`src/rtl/bpu_seq.sv`:
```
// bpu_seq: instruction sequencer and result collector for one BPU.
//
// Takes one job command at a time (optional serial kernel load, window height,
// right shift, window count). For each window it clears the BPU accumulator,
// issues one accumulate instruction per row, captures the signed popcount sum,
// and offers it on a valid/ready result port. Every output is a register.
//
// Optional feature macro: BPU_SEQ_RELU_EN
//   defined   - negative captured results are stored as 0
//   undefined - the raw signed result is passed through
//
// Ports:
//   clk, rst            clock; synchronous active-high reset
//   cmd_*               job command; cmd_ready is high only while idle
//   bpu_instruction     {psum_add, lut_sel[2:0], psum_rst}
//   bpu_height          latched rows per window (0 on the command becomes 7)
//   bpu_right_shift     latched image shift
//   bpu_wgt_input/_en   serial kernel load, MSB of the kernel first
//   bpu_popcnt_add      BPU accumulator, sampled at the end of the drain cycle
//   win_next            one-cycle pulse asking the image feeder for a window
//   res_valid/ready/data window result handshake
//   done                one-cycle pulse at job end
module bpu_seq #(
    parameter int unsigned KERNEL_BITS = 49,
    parameter int unsigned WIN_W       = 8
) (
    input  logic                   clk,
    input  logic                   rst,
    input  logic                   cmd_valid,
    output logic                   cmd_ready,
    input  logic                   cmd_load_wgt,
    input  logic [KERNEL_BITS-1:0] cmd_kernel,
    input  logic [2:0]             cmd_height,
    input  logic [2:0]             cmd_right_shift,
    input  logic [WIN_W-1:0]       cmd_num_win,
    output logic [4:0]             bpu_instruction,
    output logic [2:0]             bpu_height,
    output logic [2:0]             bpu_right_shift,
    output logic                   bpu_wgt_input,
    output logic                   bpu_wgt_en,
    input  logic signed [6:0]      bpu_popcnt_add,
    output logic                   win_next,
    output logic                   res_valid,
    input  logic                   res_ready,
    output logic signed [6:0]      res_data,
    output logic                   done
);

    // Step counter covers both the kernel bit index and the ACC row index.
    localparam int unsigned StepW = (KERNEL_BITS > 8) ? $clog2(KERNEL_BITS) : 3;
    localparam logic [StepW-1:0] LoadLast = StepW'(KERNEL_BITS - 1);

    typedef enum logic [2:0] {
        StIdle,
        StLoad,
        StClear,
        StAcc,
        StDrain,
        StOut,
        StFin
    } state_e;

    state_e                 state_q, state_d;
    logic [StepW-1:0]       step_q, step_d;
    logic [WIN_W-1:0]       rem_q, rem_d;
    logic [KERNEL_BITS-1:0] kern_q, kern_d;
    logic [2:0]             height_q, height_d;
    logic [2:0]             rshift_q, rshift_d;

    logic                   cmd_ready_q, cmd_ready_d;
    logic [4:0]             instr_q, instr_d;
    logic                   wgt_input_q, wgt_input_d;
    logic                   wgt_en_q, wgt_en_d;
    logic                   win_next_q, win_next_d;
    logic                   res_valid_q, res_valid_d;
    logic signed [6:0]      res_data_q, res_data_d;
    logic                   done_q, done_d;

    logic                   accept;
    logic signed [6:0]      pop_cap;

    assign accept = cmd_valid && (state_q == StIdle);

`ifdef BPU_SEQ_RELU_EN
    assign pop_cap = bpu_popcnt_add[6] ? 7'sd0 : bpu_popcnt_add;
`else
    assign pop_cap = bpu_popcnt_add;
`endif

    // State and datapath registers.
    always_ff @(posedge clk) begin
        if (rst) begin
            state_q     <= StIdle;
            step_q      <= '0;
            rem_q       <= '0;
            kern_q      <= '0;
            height_q    <= '0;
            rshift_q    <= '0;
            cmd_ready_q <= 1'b1;
            instr_q     <= '0;
            wgt_input_q <= 1'b0;
            wgt_en_q    <= 1'b0;
            win_next_q  <= 1'b0;
            res_valid_q <= 1'b0;
            res_data_q  <= '0;
            done_q      <= 1'b0;
        end else begin
            state_q     <= state_d;
            step_q      <= step_d;
            rem_q       <= rem_d;
            kern_q      <= kern_d;
            height_q    <= height_d;
            rshift_q    <= rshift_d;
            cmd_ready_q <= cmd_ready_d;
            instr_q     <= instr_d;
            wgt_input_q <= wgt_input_d;
            wgt_en_q    <= wgt_en_d;
            win_next_q  <= win_next_d;
            res_valid_q <= res_valid_d;
            res_data_q  <= res_data_d;
            done_q      <= done_d;
        end
    end

    // Next-state logic.
    always_comb begin
        state_d = state_q;
        case (state_q)
            StIdle: begin
                if (cmd_valid) begin
                    if (cmd_load_wgt) begin
                        state_d = StLoad;
                    end else if (cmd_num_win == '0) begin
                        state_d = StFin;
                    end else begin
                        state_d = StClear;
                    end
                end
            end
            StLoad: begin
                if (step_q == LoadLast) begin
                    state_d = (rem_q == '0) ? StFin : StClear;
                end
            end
            StClear: state_d = StAcc;
            StAcc: begin
                if (step_q[2:0] == height_q - 3'd1) begin
                    state_d = StDrain;
                end
            end
            StDrain: state_d = StOut;
            StOut: begin
                // Last window when exactly one remains before this handshake.
                if (res_ready) begin
                    state_d = (rem_q == WIN_W'(1)) ? StFin : StClear;
                end
            end
            StFin:   state_d = StIdle;
            default: state_d = StIdle;
        endcase
    end

    // Datapath next values: counters, kernel shifter, latched job fields.
    always_comb begin
        step_d   = step_q;
        rem_d    = rem_q;
        kern_d   = kern_q;
        height_d = height_q;
        rshift_d = rshift_q;

        if (state_d != state_q) begin
            step_d = '0;
        end else if (state_q == StLoad || state_q == StAcc) begin
            step_d = step_q + StepW'(1);
        end

        if (accept) begin
            rem_d    = cmd_num_win;
            kern_d   = cmd_kernel;
            height_d = (cmd_height == 3'd0) ? 3'd7 : cmd_height;
            rshift_d = cmd_right_shift;
        end else begin
            if (state_q == StLoad) begin
                kern_d = kern_q << 1;
            end
            if (state_q == StOut && res_ready) begin
                rem_d = rem_q - WIN_W'(1);
            end
        end
    end

    // Output logic, decoded from the next state so every output is registered
    // and lines up with the state it belongs to.
    always_comb begin
        cmd_ready_d = (state_d == StIdle);
        wgt_en_d    = (state_d == StLoad);
        wgt_input_d = (state_d == StLoad) && kern_d[KERNEL_BITS-1];
        win_next_d  = (state_d == StClear);
        res_valid_d = (state_d == StOut);
        done_d      = (state_d == StFin);

        instr_d = 5'b00000;
        if (state_d == StClear) begin
            instr_d = 5'b00001;
        end else if (state_d == StAcc) begin
            instr_d = {1'b1, step_d[2:0], 1'b0};
        end

        res_data_d = res_data_q;
        if (state_q == StDrain) begin
            res_data_d = pop_cap;
        end
    end

    assign cmd_ready       = cmd_ready_q;
    assign bpu_instruction = instr_q;
    assign bpu_height      = height_q;
    assign bpu_right_shift = rshift_q;
    assign bpu_wgt_input   = wgt_input_q;
    assign bpu_wgt_en      = wgt_en_q;
    assign win_next        = win_next_q;
    assign res_valid       = res_valid_q;
    assign res_data        = res_data_q;
    assign done            = done_q;

endmodule

```
`config.mk`:
```
export PLATFORM = asap7
export DESIGN_NAME = bpu_seq
export DESIGN_NICKNAME = d
export VERILOG_FILES = /design/src/rtl/bpu_seq.sv
export SDC_FILE = /design/constraint.sdc
export NUM_CORES = 1
export LEC_CHECK = 0
export ABC_AREA = 1
export BUFFER_PORTS_ARGS = -buffer_cell BUFx2_ASAP7_75t_R
export CAP_MARGIN = 10
export CORE_ASPECT_RATIO = 2
export CORE_MARGIN = 1
export CORE_UTILIZATION = 51
export CORNER = TC
export CTS_CLUSTER_DIAMETER = 5
export DETAILED_ROUTE_END_ITERATION = 6
export HOLD_SLACK_MARGIN = 8.0
export PLACE_DENSITY_LB_ADDON = 0.15
export SYNTH_ARGS = -nofsm -noshare
export SYNTH_HDL_FRONTEND = slang
export SYNTH_SLANG_ARGS = --single-unit
```
`constraint.sdc`:
```
# times in ps, capacitances in fF
create_clock -name clk -period 240 [get_ports clk]
set_input_delay 12 -clock clk [delete_from_list [all_inputs] [get_ports clk]]
set_output_delay 12 -clock clk [all_outputs]
set_load 0.5 [all_outputs]
```
Word-level counts from Yosys, hierarchy flattened
Index checks and enable logic that the tools add are counted.
{"block": "word_totals", "regBits": 90, "latch_bits": 0, "mem_bits_rw": 0, "rom_bits": 0, "inputBits": 75, "out_inout_bits": 24, "wordCells": 68, "mem_count": 0}
{"block": "op_classes", "add_sub_neg": 3, "mul": 0, "div_mod_pow": 0, "order_cmp": 0, "n_eq_ne": 14, "n_shift": 0, "n_mux": 18, "n_bitwise": 1, "reduce_logical": 14}
{"operator": "$mux 49", "count": 2}
{"operator": "$mux 3", "count": 11}
{"operator": "$pmux 3 s6", "count": 1}
{"operator": "$logic_not 8->1", "count": 2}
{"operator": "$mux 8", "count": 2}
{"operator": "$eq 3x2->1 const B", "count": 4}
{"operator": "$eq 3x3->1 const B", "count": 4}
{"operator": "$logic_not 3->1", "count": 3}
{"operator": "$eq 8x1->1 const B", "count": 1}
{"operator": "$sub 8x1->8 const B", "count": 1}
{"operator": "$add 6x1->6 const B", "count": 1}
{"operator": "$eq 3x1->1 const B", "count": 2}
{"operator": "$eq 6x6->1 const B", "count": 1}
{"operator": "$mux 5", "count": 1}
{"operator": "$reduce_bool 2->1", "count": 2}
{"operator": "$reduce_or 2->1", "count": 2}
{"operator": "$eq 3x3->1", "count": 1}
{"operator": "$logic_and 1x1->1", "count": 3}
{"operator": "$ne 3x3->1", "count": 1}
{"operator": "$reduce_or 3->1", "count": 1}
{"operator": "$sub 3x1->3 const B", "count": 1}
{"operator": "$logic_or 1x1->1", "count": 1}
{"operator": "$mux 1", "count": 1}
{"operator": "$not 1->1", "count": 1}

Logic depth before layout (Yosys ltp)
Gate-level depths: netlist of the first run.
{"block": "depth", "ltp_word": 9, "ltp_mapped": 10, "depth_no_buf": 9}

Worst setup path before layout of the first run
No wires, ideal clock.
{"block": "synth_path", "path_kind": "flip-flop to flip-flop", "startpoint": "register state_q[2]", "endpoint": "register step_q[5]", "setup_ps": 20.9, "arrival_time_ps": 251.1, "required_ps": 219.1, "slack_ps": -32.0, "path_stages_with_launch": 9, "path_buffers": 0, "period_less_slack_ps": 272.0, "path_cell_list": "DFFHQNx1 INVx1 NOR2x1 NAND2x1 NOR2x1 NAND2x1 OR3x1 XNOR2x2 NOR2x1"}
{"block": "synth_via", "elab_chain_cells": 4, "word_cells_on_any_way": 14, "cone_classes": "eq/ne (6); mux (5); reduce/logical (3)"}
{"element": "start, declared", "line": "63", "source": "state_e state_q, state_d;"}
{"element": "start signal, assigned", "line": "93", "source": "state_q <= StIdle;"}
{"element": "start signal, assigned", "line": "108", "source": "state_q <= state_d;"}
{"element": "$eq 3x3->1 (tied with other cells)", "line": "128", "source": "case (state_q)"}
{"element": "$pmux 3 s6", "line": "128"}
{"element": "$ne 3x3->1", "line": "171", "source": "if (state_d != state_q) begin"}
{"element": "$reduce_or 2->1 (no line)"}
{"element": "end signal, assigned", "line": "109", "source": "step_q <= step_d;"}
{"element": "end, declared", "line": "64", "source": "logic [StepW-1:0] step_q, step_d;"}
Several ways; a longest one is shown, not always the timed one.
A chain may end at the register's enable or synchronous reset.

Worst setup path in the final report of the first run
{"block": "layout_path", "startpoint": "register state_q[0]", "endpoint": "register kern_q[17]"}
{"block": "layout_via", "elab_chain_cells": 3, "word_cells_on_any_way": 5, "cone_classes": "eq/ne (1); mux (1); reduce/logical (3)"}
{"element": "$logic_not 3->1", "line": "82", "source": "assign accept = cmd_valid && (state_q == StIdle);"}
{"element": "$logic_and 1x1->1", "line": "82"}
{"element": "$mux 49 or $reduce_bool 2->1 (tied branches)"}
{"element": "end signal, assigned", "line": "111", "source": "kern_q <= kern_d;"}
{"element": "end, declared", "line": "66", "source": "logic [KERNEL_BITS-1:0] kern_q, kern_d;"}
Several ways; a longest one is shown, not always the timed one.

==> results of run 1 <==
[per-layer routing]
layer / GRT usage [%] / routed length, um / up-vias
M7: 0 / 0 / -
M6: 0 / 0 / 0
M5: 3.27 / 57 / 0
M4: 2.77 / 109 / 61
M3: 24.0 / 788 / 274
M2: 16.9 / 453 / 2823
M1: - / - / 2249
[state kept, by name (all words and copies together), names as in the netlist]
| signal | cells |
|---|---|
| done | 1 |
| step_q | 6 |
| bpu_height | 3 |
| res_valid | 1 |
| bpu_wgt_input | 1 |
| bpu_wgt_en | 1 |
| bpu_instruction | 5 |
| kern_q | 49 |
| rem_q | 8 |
| res_data | 7 |
| cmd_ready | 1 |
| bpu_right_shift | 3 |
| state_q | 3 |
[layout make-up]
cell class / instances / area (um^2)
fill: 670 / 34.8
multi-input combinational: 311 / 32.3
sequential: 89 / 26.0
timing repair buffer: 272 / 22.0
inverter: 94 / 4.26
tap: 116 / 3.38
clock buffer: 12 / 1.40
clock inverter: 3 / 0.277
[cells by family after synthesis]
group                     synth area share, %
buffers and inverters                    10.7
and+or+nand+nor                          21.4
AOI/OAI and AO/OA                        25.6
DFF                                      40.1
xor gates and xnor gates                 2.23
[power groups by stage]
stage          combinational [mW]  clock (mW)  sequential, mW
2_1_floorplan               0.277           0           0.532
3_3_place_gp                0.354           0           0.534
3_5_place_dp                0.358           0           0.534
4_1_cts                     0.412       0.267           0.515
5_1_grt                     0.434       0.278           0.517
6_report                    0.414       0.266           0.515
[what timing repair did]
item / CTS / global route
endpoints found under the setup margin: 57 / 76
hold buffers: 103 / 3
pin swaps: 34 / 15
cloned: 2 / 1
endpoints found under the hold margin: 74 / 3
gates resized for setup: 16 / 3
setup buffers: 15 / 1
[layout by cell type (no fill, tap or decap), types with 8 or more instances in the layout]
cell type and n:
AO32x1 47, AND2x2 58, BUFx2 203, NAND2x1 17
OAI21x1 8, AO21x1 43, BUFx6f 13, OR3x1 12
DFFHQNx1 89, NOR2x1 34, OA21x2 35, OA211x2 11
BUFx4 9, INVx1 88, BUFx3 55
[critical path: stages, from the launching register on]
cell and delay [ps]:
DFFHQNx1 62, BUFx6f 27, NAND2x2 18, BUFx3 23
AO21x1 32, BUFx6f 33, AO32x1 29, OA21x2 22
[through the flow]
step / cells / power (mW) / util (%)
6_report: 897 / 1.20 / 72.0
5_1_grt: 897 / 1.23 / 72.0
4_1_cts: 896 / 1.19 / 71.9
3_5_place_dp: 761 / 0.892 / 62.8
3_3_place_gp: 761 / 0.888 / 62.8
2_1_floorplan: 529 / 0.809 / -
[path summary, 6_finish.rpt]
check,end,start,cells past startpoint
hold / removal,rem_q[3],cmd_num_win[3],4
setup reg to reg,kern_q[17],state_q[0],7
hold reg to reg,rem_q[4],rem_q[4],2
setup / recovery,kern_q[17],state_q[0],7
==> impl_metrics.py, run 1 <==
metrics = {
    "worst_setup_path": {
        "rrSetupSlack_ps": -22,
        "cp-start-kind": "register",
        "crit_required_ps": 294,
        "setup.worst_path.class": "register to register",
        "critPathMaxFanout": 25,
        "cp-end-kind": "register",
        "arrival_ps": 316,
    },
    "pwr": {
        "switching_share_pct": 30.2,
        "internal-power_uw": 834,
        "pwr-share-comb_pct": 34.7,
        "powerDensity_mw_per_mm2": 13400,
        "leakage_nw": 83.2,
        "switching_power_uw": 361,
        "clkPwrFrac_pct": 22.3,
        "seq_power_share_pct": 43.1,
        "peakVddDrop_uv": 3660,
    },
    "floorplanning": {
        "die_w_um": 9.97,
        "num_rows": 58,
        "die_area_um2": 179,
        "coreArea_um2": 124,
        "io_pins": 99,
        "die_y_um": 17.9,
        "initial_utilization_pct": 52.1,
    },
    "place": {
        "hpwl_um": 988,
        "postPlaceCellArea_um2": 78.0,
        "io_buffers": 98,
        "dp_slack_ps": -18.6,
        "globalplace.congestion": 0.528,
    },
    "synth": {
        "ys_seq_area_share_pct": 40.1,
        "syn_area_um2": 64.7,
        "ys_ff_latch": 89,
        "synthArstFlopShare_pct": 0,
        "yosysUniqueCellTypes": 28,
        "synth_nets": 604,
        "synth-main-ff-cell": "DFFHQNx1",
        "netlist_top_cells_count": "92 x INVx1, 89 x DFFHQNx1, 58 x AND2x2",
        "synth_cells": 529,
        "yosysWarnings": 1,
        "synth_most_common_cell": "INVx1",
        "synth_area_leaders": "DFFHQNx1 40%, AO32x1 8.5%, AND2x2 7.8%, INVx1 6.2%, AO21x1 5.8%",
        "yosysTopAreaCell": "DFFHQNx1",
        "synth_top_area_share_pct": 40.1,
        "avgSynthCellArea_um2": 0.122,
    },
    "routing": {
        "routedWlPerCell_um": 1.57,
        "drt-pass1-iter-count": 4,
        "drt_wl_total_um": 1410,
        "vias": 5407,
        "viasPerCell": 6.03,
        "drt-initial-drc-count": 86,
        "drc": 0,
        "ant_nets": 0,
    },
    "timing": {
        "slew_headroom_pct": 67.1,
        "rsz0062_at_grt": "true",
        "max_freq_mhz": 3820,
        "finalMaxSlewViolations": 0,
        "hold_viol_final": 0,
        "fin_hold_ws_ps": 11.3,
        "final.setup_skew_ps": 5.95,
        "period_needed_ps": 262,
        "tightestPinTransition_ps": 105,
        "final.setup.worst_slack_ps": -22.1,
        "final.setup.tns_ps": -989,
        "setup_viol_count_final": 73,
        "fin_crit_sh_pct": 109,
    },
    "clocking": {
        "clockBufferDepth": 2,
        "cts_tree": "done",
        "cts_sinks": 89,
        "cts_buffers": 9,
        "clock-root-buffer": "BUFx4",
        "clkTransAtPathRegs_ps": 26,
        "clkLatencyLatePin_ps": 66,
        "htree_levels": 3,
    },
    "final_layout": {
        "fin_nets": 852,
        "antennaDiodeCount": 0,
        "fin_area_um2": 89.5,
        "syn2layout_area_growth_pct": 38.3,
        "drive_gt1_share_pct": 53.6,
    },
    "outcome": {
        "status": "complete, but fails checks",
        "violations": "negative setup slack",
    },
    "global_route": {
        "overflow": 0,
        "grt_max_degree": 49,
        "grt_usage_pct": 9.81,
        "grt_pass1_vias": 5584,
        "grt_pass1_wl_um": 2310,
    },
    "run": {
        "drv_cap": 0,
    },
    "worst_hold_path": {
        "min_path_type": "input pin to register",
    },
}
No activity file was read; power rests on OpenSTA's default activity.
==> run 2, diff against run 1 <==
--- a/config.mk
+++ b/config.mk
@@ -8,7 +8,7 @@
 export ABC_AREA = 1
 export BUFFER_PORTS_ARGS = -buffer_cell BUFx2_ASAP7_75t_R
 export CAP_MARGIN = 10
-export CORE_ASPECT_RATIO = 2
+export CORE_ASPECT_RATIO = 0.8
 export CORE_MARGIN = 1
 export CORE_UTILIZATION = 51
 export CORNER = TC
==> run 2 against run 1 <==
Compared with the run above:
- the flow still finishes with violations (negative setup slack)
- via count grew 2.5%
- routed wire length grew 3.8%
- sequential share of layout area is 0.49 points lower
- clock power barely moved
- clock skew is 1.3 ps lower
- register-to-register slack improved by 5 ps
- first-iteration DRC count up 29%
- flip-flop and latch count stayed put
- largest cell class unchanged
==> impl_metrics.py, run 2 (same netlist as run 1, synthesis figures left out) <==
metrics = {
    "global_route": {
        "grt_max_degree": 48,
        "grt_pass1_vias": 5378,
        "grt_pass1_wl_um": 2360,
        "overflow": 0,
        "grt_usage_pct": 10.2,
    },
    "floorplanning": {
        "die_y_um": 12.1,
        "num_rows": 37,
        "initial_utilization_pct": 51.7,
        "die_w_um": 14.6,
        "coreArea_um2": 125,
        "die_area_um2": 176,
        "io_pins": 99,
    },
    "timing": {
        "hold_viol_final": 0,
        "slew_headroom_pct": 65.9,
        "final.setup.worst_slack_ps": -17.2,
        "fin_crit_sh_pct": 107,
        "finalMaxSlewViolations": 0,
        "rsz0062_at_grt": "true",
        "final.setup_skew_ps": 4.69,
        "max_freq_mhz": 3890,
        "setup_viol_count_final": 73,
        "period_needed_ps": 257,
        "final.setup.tns_ps": -635,
        "tightestPinTransition_ps": 109,
    },
    "pwr": {
        "peakVddDrop_uv": 4170,
        "leakage_nw": 88.2,
        "powerDensity_mw_per_mm2": 13600,
        "fin_total_pwr_mw": 1.24,
    },
    "clocking": {
        "cts_tree": "done",
        "cts_sinks": 89,
        "clkTransAtPathRegs_ps": 27,
        "clkLatencyLatePin_ps": 67,
        "clock-root-buffer": "BUFx4",
        "cts_buffers": 9,
        "htree_levels": 3,
        "clockBufferDepth": 2,
    },
    "final_layout": {
        "syn2layout_area_growth_pct": 40.7,
        "drive_gt1_share_pct": 55.2,
        "antennaDiodeCount": 0,
        "final_common_cell": "BUFx2",
        "postLayoutCoreUtil_pct": 72.8,
        "largest-register": "kern_q",
        "largest_reg_flops": 49,
        "fin_nets": 862,
        "instances_no_fill": 865,
        "final_cell_mix": "208 x BUFx2, 88 x INVx1, 88 x DFFHQNx1",
    },
    "routing": {
        "drt-initial-drc-count": 111,
        "drc": 0,
        "drt-pass1-iter-count": 4,
        "routedWlPerCell_um": 1.69,
        "viasPerCell": 6.41,
        "vias": 5542,
        "ant_nets": 0,
        "drt_wl_total_um": 1460,
    },
    "worst_setup_path": {
        "arrival_ps": 320,
        "setup.worst_path.class": "register to register",
        "cp-end-kind": "register",
        "cp-start-kind": "register",
        "critPathMaxFanout": 7,
        "crit_required_ps": 303,
    },
    "place": {
        "globalplace.congestion": 0.529,
        "placed_cells": 715,
        "io_buffers": 98,
        "dp_slack_ps": -18.1,
        "hpwl_um": 934,
    },
    "run": {
        "drv_cap": 0,
    },
    "outcome": {
        "status": "complete, but fails checks",
        "violations": "negative setup slack",
    },
    "worst_hold_path": {
        "min_path_type": "input pin to register",
    },
}
run 2: cell count changes in the layout (fill, tap and decap cells not counted), moves of 2 or more:
cell | previous run | this run
BUFx4f | 0 | 2
BUFx12f | 2 | 9
BUFx3 | 55 | 48
INVx5 | 2 | 0
NAND2x1 | 17 | 15
BUFx6f | 13 | 18
NOR2x2 | 5 | 8
NOR2x1 | 34 | 31
NAND2x2 | 6 | 8
BUFx2 | 203 | 208
run 2: path summary, 6_finish.rpt:
| kind | from | end | slack [ps] | cells past startpoint |
|---|---|---|---|---|
| max | state_q[1] | rem_q[1] | -17 | 7 |
| min | res_ready | rem_q[5] | 11 | 5 |
| max reg2reg | state_q[1] | rem_q[1] | -17 | 7 |
| min reg2reg | rem_q[4] | rem_q[4] | 66 | 2 |
run 2: metrics by stage:
| step | hold slack (ps) | area, um^2 |
|---|---|---|
| after floorplan | 22.8 | 65.2 |
| after global placement | 39.4 | 76.6 |
| after detailed placement | 39.4 | 76.6 |
| after CTS | 8.85 | 88.9 |
| after global routing | 8.09 | 91.1 |
| final | 10.9 | 91.1 |
run 2: area by class of cell:
type | count | area, um^2
clock inverters | 1 | 0.0729
well taps | 74 | 2.16
repair buffers | 282 | 24.3
multi-input cells | 311 | 32.7
fillers | 616 | 34.1
inverters | 94 | 4.26
clock buffers | 14 | 1.63
flip-flops and latches | 89 | 26.0
run 2: routing by layer:
layer	GRT usage [%]	vias up	wire, um
M7	0	-	0
M6	0	0	0
M5	2.52	0	48
M4	4.40	73	154
M3	20.2	313	698
M2	22.7	2887	560
M1	-	2269	-
run 2: worst max-delay path, cell delays in order, from the launching register on:
cell	delay (ps)
DFFHQNx2	74
NAND2x2	25
NOR2x2	29
INVx4	17
BUFx12f	22
NAND2x2	16
OA211x2	42
OA21x2	24
run 2: report_power, final:
| part | switching (mW) | leakage [nW] | total, mW | internal [mW] |
|---|---|---|---|---|
| registers | 0.0170 | 19.9 | 0.515 | 0.498 |
| clock network | 0.146 | 2.11 | 0.269 | 0.123 |
| logic | 0.203 | 66.2 | 0.453 | 0.250 |
run 2: timing repair:
| action | CTS | global route |
|---|---|---|
| resized for setup | 28 | 24 |
| pin swaps | 49 | 44 |
| hold buffers | 104 | 5 |
| setup endpoints to repair | 58 | 75 |
| setup buffers | 13 | 7 |
| cloned | 3 | 6 |
| hold endpoints to repair | 77 | 5 |
==> run 3, diff against run 2 <==
--- a/config.mk
+++ b/config.mk
@@ -10,7 +10,7 @@
 export CAP_MARGIN = 10
 export CORE_ASPECT_RATIO = 0.8
 export CORE_MARGIN = 1
-export CORE_UTILIZATION = 51
+export CORE_UTILIZATION = 39
 export CORNER = TC
 export CTS_CLUSTER_DIAMETER = 5
 export DETAILED_ROUTE_END_ITERATION = 6
==> run 3 against run 2 <==
Compared with the run above:
- the run still ends with negative setup slack unresolved
- hold slack better by 0.27 ps
- clock-buffer cell count shrank 1
- critical path type unchanged
- largest cell class unchanged
- routed wire length down 0.41%
==> impl_metrics.py, run 3 (same netlist as run 1, synthesis figures left out) <==
metrics = {
    "outcome": {
        "status": "complete, but fails checks",
        "violations": "negative setup slack",
    },
    "routing": {
        "drc": 0,
        "ant_nets": 0,
        "drt-initial-drc-count": 83,
        "wl_m3_um": 654,
        "viasPerCell": 6.19,
        "wl_m2_um": 618,
        "drt-pass1-iter-count": 4,
        "routedWlPerCell_um": 1.65,
        "vias": 5443,
        "drt_wl_total_um": 1460,
        "wl_m4_um": 122,
    },
    "clocking": {
        "htree_levels": 3,
        "clock-root-buffer": "BUFx4",
        "cts_sinks": 89,
        "clkLatencyLatePin_ps": 67,
        "clockBufferDepth": 2,
        "cts_tree": "done",
        "cts_buffers": 9,
        "clkTransAtPathRegs_ps": 27,
    },
    "floorplanning": {
        "die_w_um": 16.4,
        "initial_utilization_pct": 39.7,
        "io_pins": 99,
        "coreArea_um2": 163,
        "num_rows": 42,
        "die_area_um2": 222,
        "die_y_um": 13.5,
    },
    "global_route": {
        "grt_usage_pct": 7.95,
        "grt_pass1_wl_um": 2270,
        "overflow": 0,
        "grt_pass1_vias": 5171,
        "grt_max_degree": 49,
    },
    "worst_setup_path": {
        "arrival_ps": 326,
        "rr_worst_depth": 6,
        "critPathMaxFanout": 42,
        "setup.worst_path.class": "register to register",
        "cp-end-kind": "register",
        "crit_required_ps": 303,
        "cp-start-kind": "register",
    },
    "pwr": {
        "leakage_nw": 84.6,
        "seq_power_share_pct": 42.7,
        "switching_power_uw": 366,
        "internal-power_uw": 840,
        "powerDensity_mw_per_mm2": 13400,
        "pwr-share-comb_pct": 35.1,
        "switching_share_pct": 30.3,
        "fin_total_pwr_mw": 1.21,
        "peakVddDrop_uv": 5420,
        "clkPwrFrac_pct": 22.2,
    },
    "timing": {
        "fin_crit_sh_pct": 110,
        "slew_headroom_pct": 74.2,
        "tightestPinTransition_ps": 82.5,
        "setup_viol_count_final": 71,
        "max_freq_mhz": 3800,
        "hold_viol_final": 0,
        "final.setup.tns_ps": -979,
        "final.setup_skew_ps": 4.85,
        "fin_hold_ws_ps": 11.2,
        "finalMaxSlewViolations": 0,
        "final.setup.worst_slack_ps": -23.5,
        "period_needed_ps": 263,
        "rsz0062_at_grt": "true",
    },
    "final_layout": {
        "largest-register": "kern_q",
        "fin_nets": 866,
        "syn2layout_area_growth_pct": 39.1,
        "largest_reg_flops": 49,
        "drive_gt1_share_pct": 55.4,
        "final_common_cell": "BUFx2",
        "antennaDiodeCount": 0,
        "final_cell_mix": "223 x BUFx2, 88 x DFFHQNx1, 87 x INVx1",
        "postLayoutCoreUtil_pct": 55.3,
    },
    "place": {
        "io_buffers": 98,
        "globalplace.congestion": 0.528,
        "hpwl_um": 978,
    },
    "run": {
        "drv_cap": 0,
    },
    "worst_hold_path": {
        "min_path_type": "input pin to register",
        "whs_path_depth": 5,
    },
}
-- run 3: critical path: stages, from the launching register on --
cell and delay (ps):
DFFHQNx2 74, NAND2x2 30, NOR2x2 26, BUFx10 34, AO32x1 42, AO21x1 23, AND2x2 19
-- run 3: path summary, 6_finish.rpt --
kind / startpoint / end / slack [ps]
max: state_q[1] / kern_q[7] / -23
min: rst / rem_q[5] / 11
max reg2reg: state_q[1] / kern_q[7] / -23
min reg2reg: rem_q[4] / rem_q[4] / 67
-- run 3: through the flow --
| step | area, um^2 | std cells | setup slack, ps |
|---|---|---|---|
| after floorplan | 65.2 | 529 | -18.0 |
| after global placement | 76.3 | 719 | -14.2 |
| after detailed placement | 76.3 | 719 | -19.0 |
| after CTS | 87.0 | 851 | -15.6 |
| after global routing | 90.1 | 880 | -28.0 |
| final | 90.1 | 880 | -23.5 |
-- run 3: repair_timing --
action,CTS,global route
gates resized for setup,6,17
hold buffers,108,17
gates cloned,0,3
setup buffers,9,11
endpoints found under the setup margin,56,67
hold endpoints to repair,80,17
pin swaps,10,24
-- run 3: power groups by stage --
stage	clock network, mW	logic (mW)	registers [mW]
2_1_floorplan	0	0.277	0.532
3_3_place_gp	0	0.351	0.534
3_5_place_dp	0	0.353	0.534
4_1_cts	0.273	0.396	0.515
5_1_grt	0.285	0.444	0.517
6_report	0.268	0.423	0.515
-- run 3: layout make-up --
class                   instances  area [um^2]
repair buffers                286         23.1
multi-input cells             311         32.5
flip-flops and latches         89         26.0
clock buffers                  13         1.47
well taps                      84         2.45
fillers                       881         72.8
inverters                      94         4.27
clock inverters                 3        0.248
-- run 3: per-layer routing --
| layer | track usage (%) | vias up |
|---|---|---|
| M7 | 0 | - |
| M6 | 0 | 0 |
| M5 | 2.76 | 2 |
| M4 | 3.33 | 65 |
| M3 | 14.7 | 267 |
| M2 | 18.2 | 2831 |
| M1 | - | 2278 |
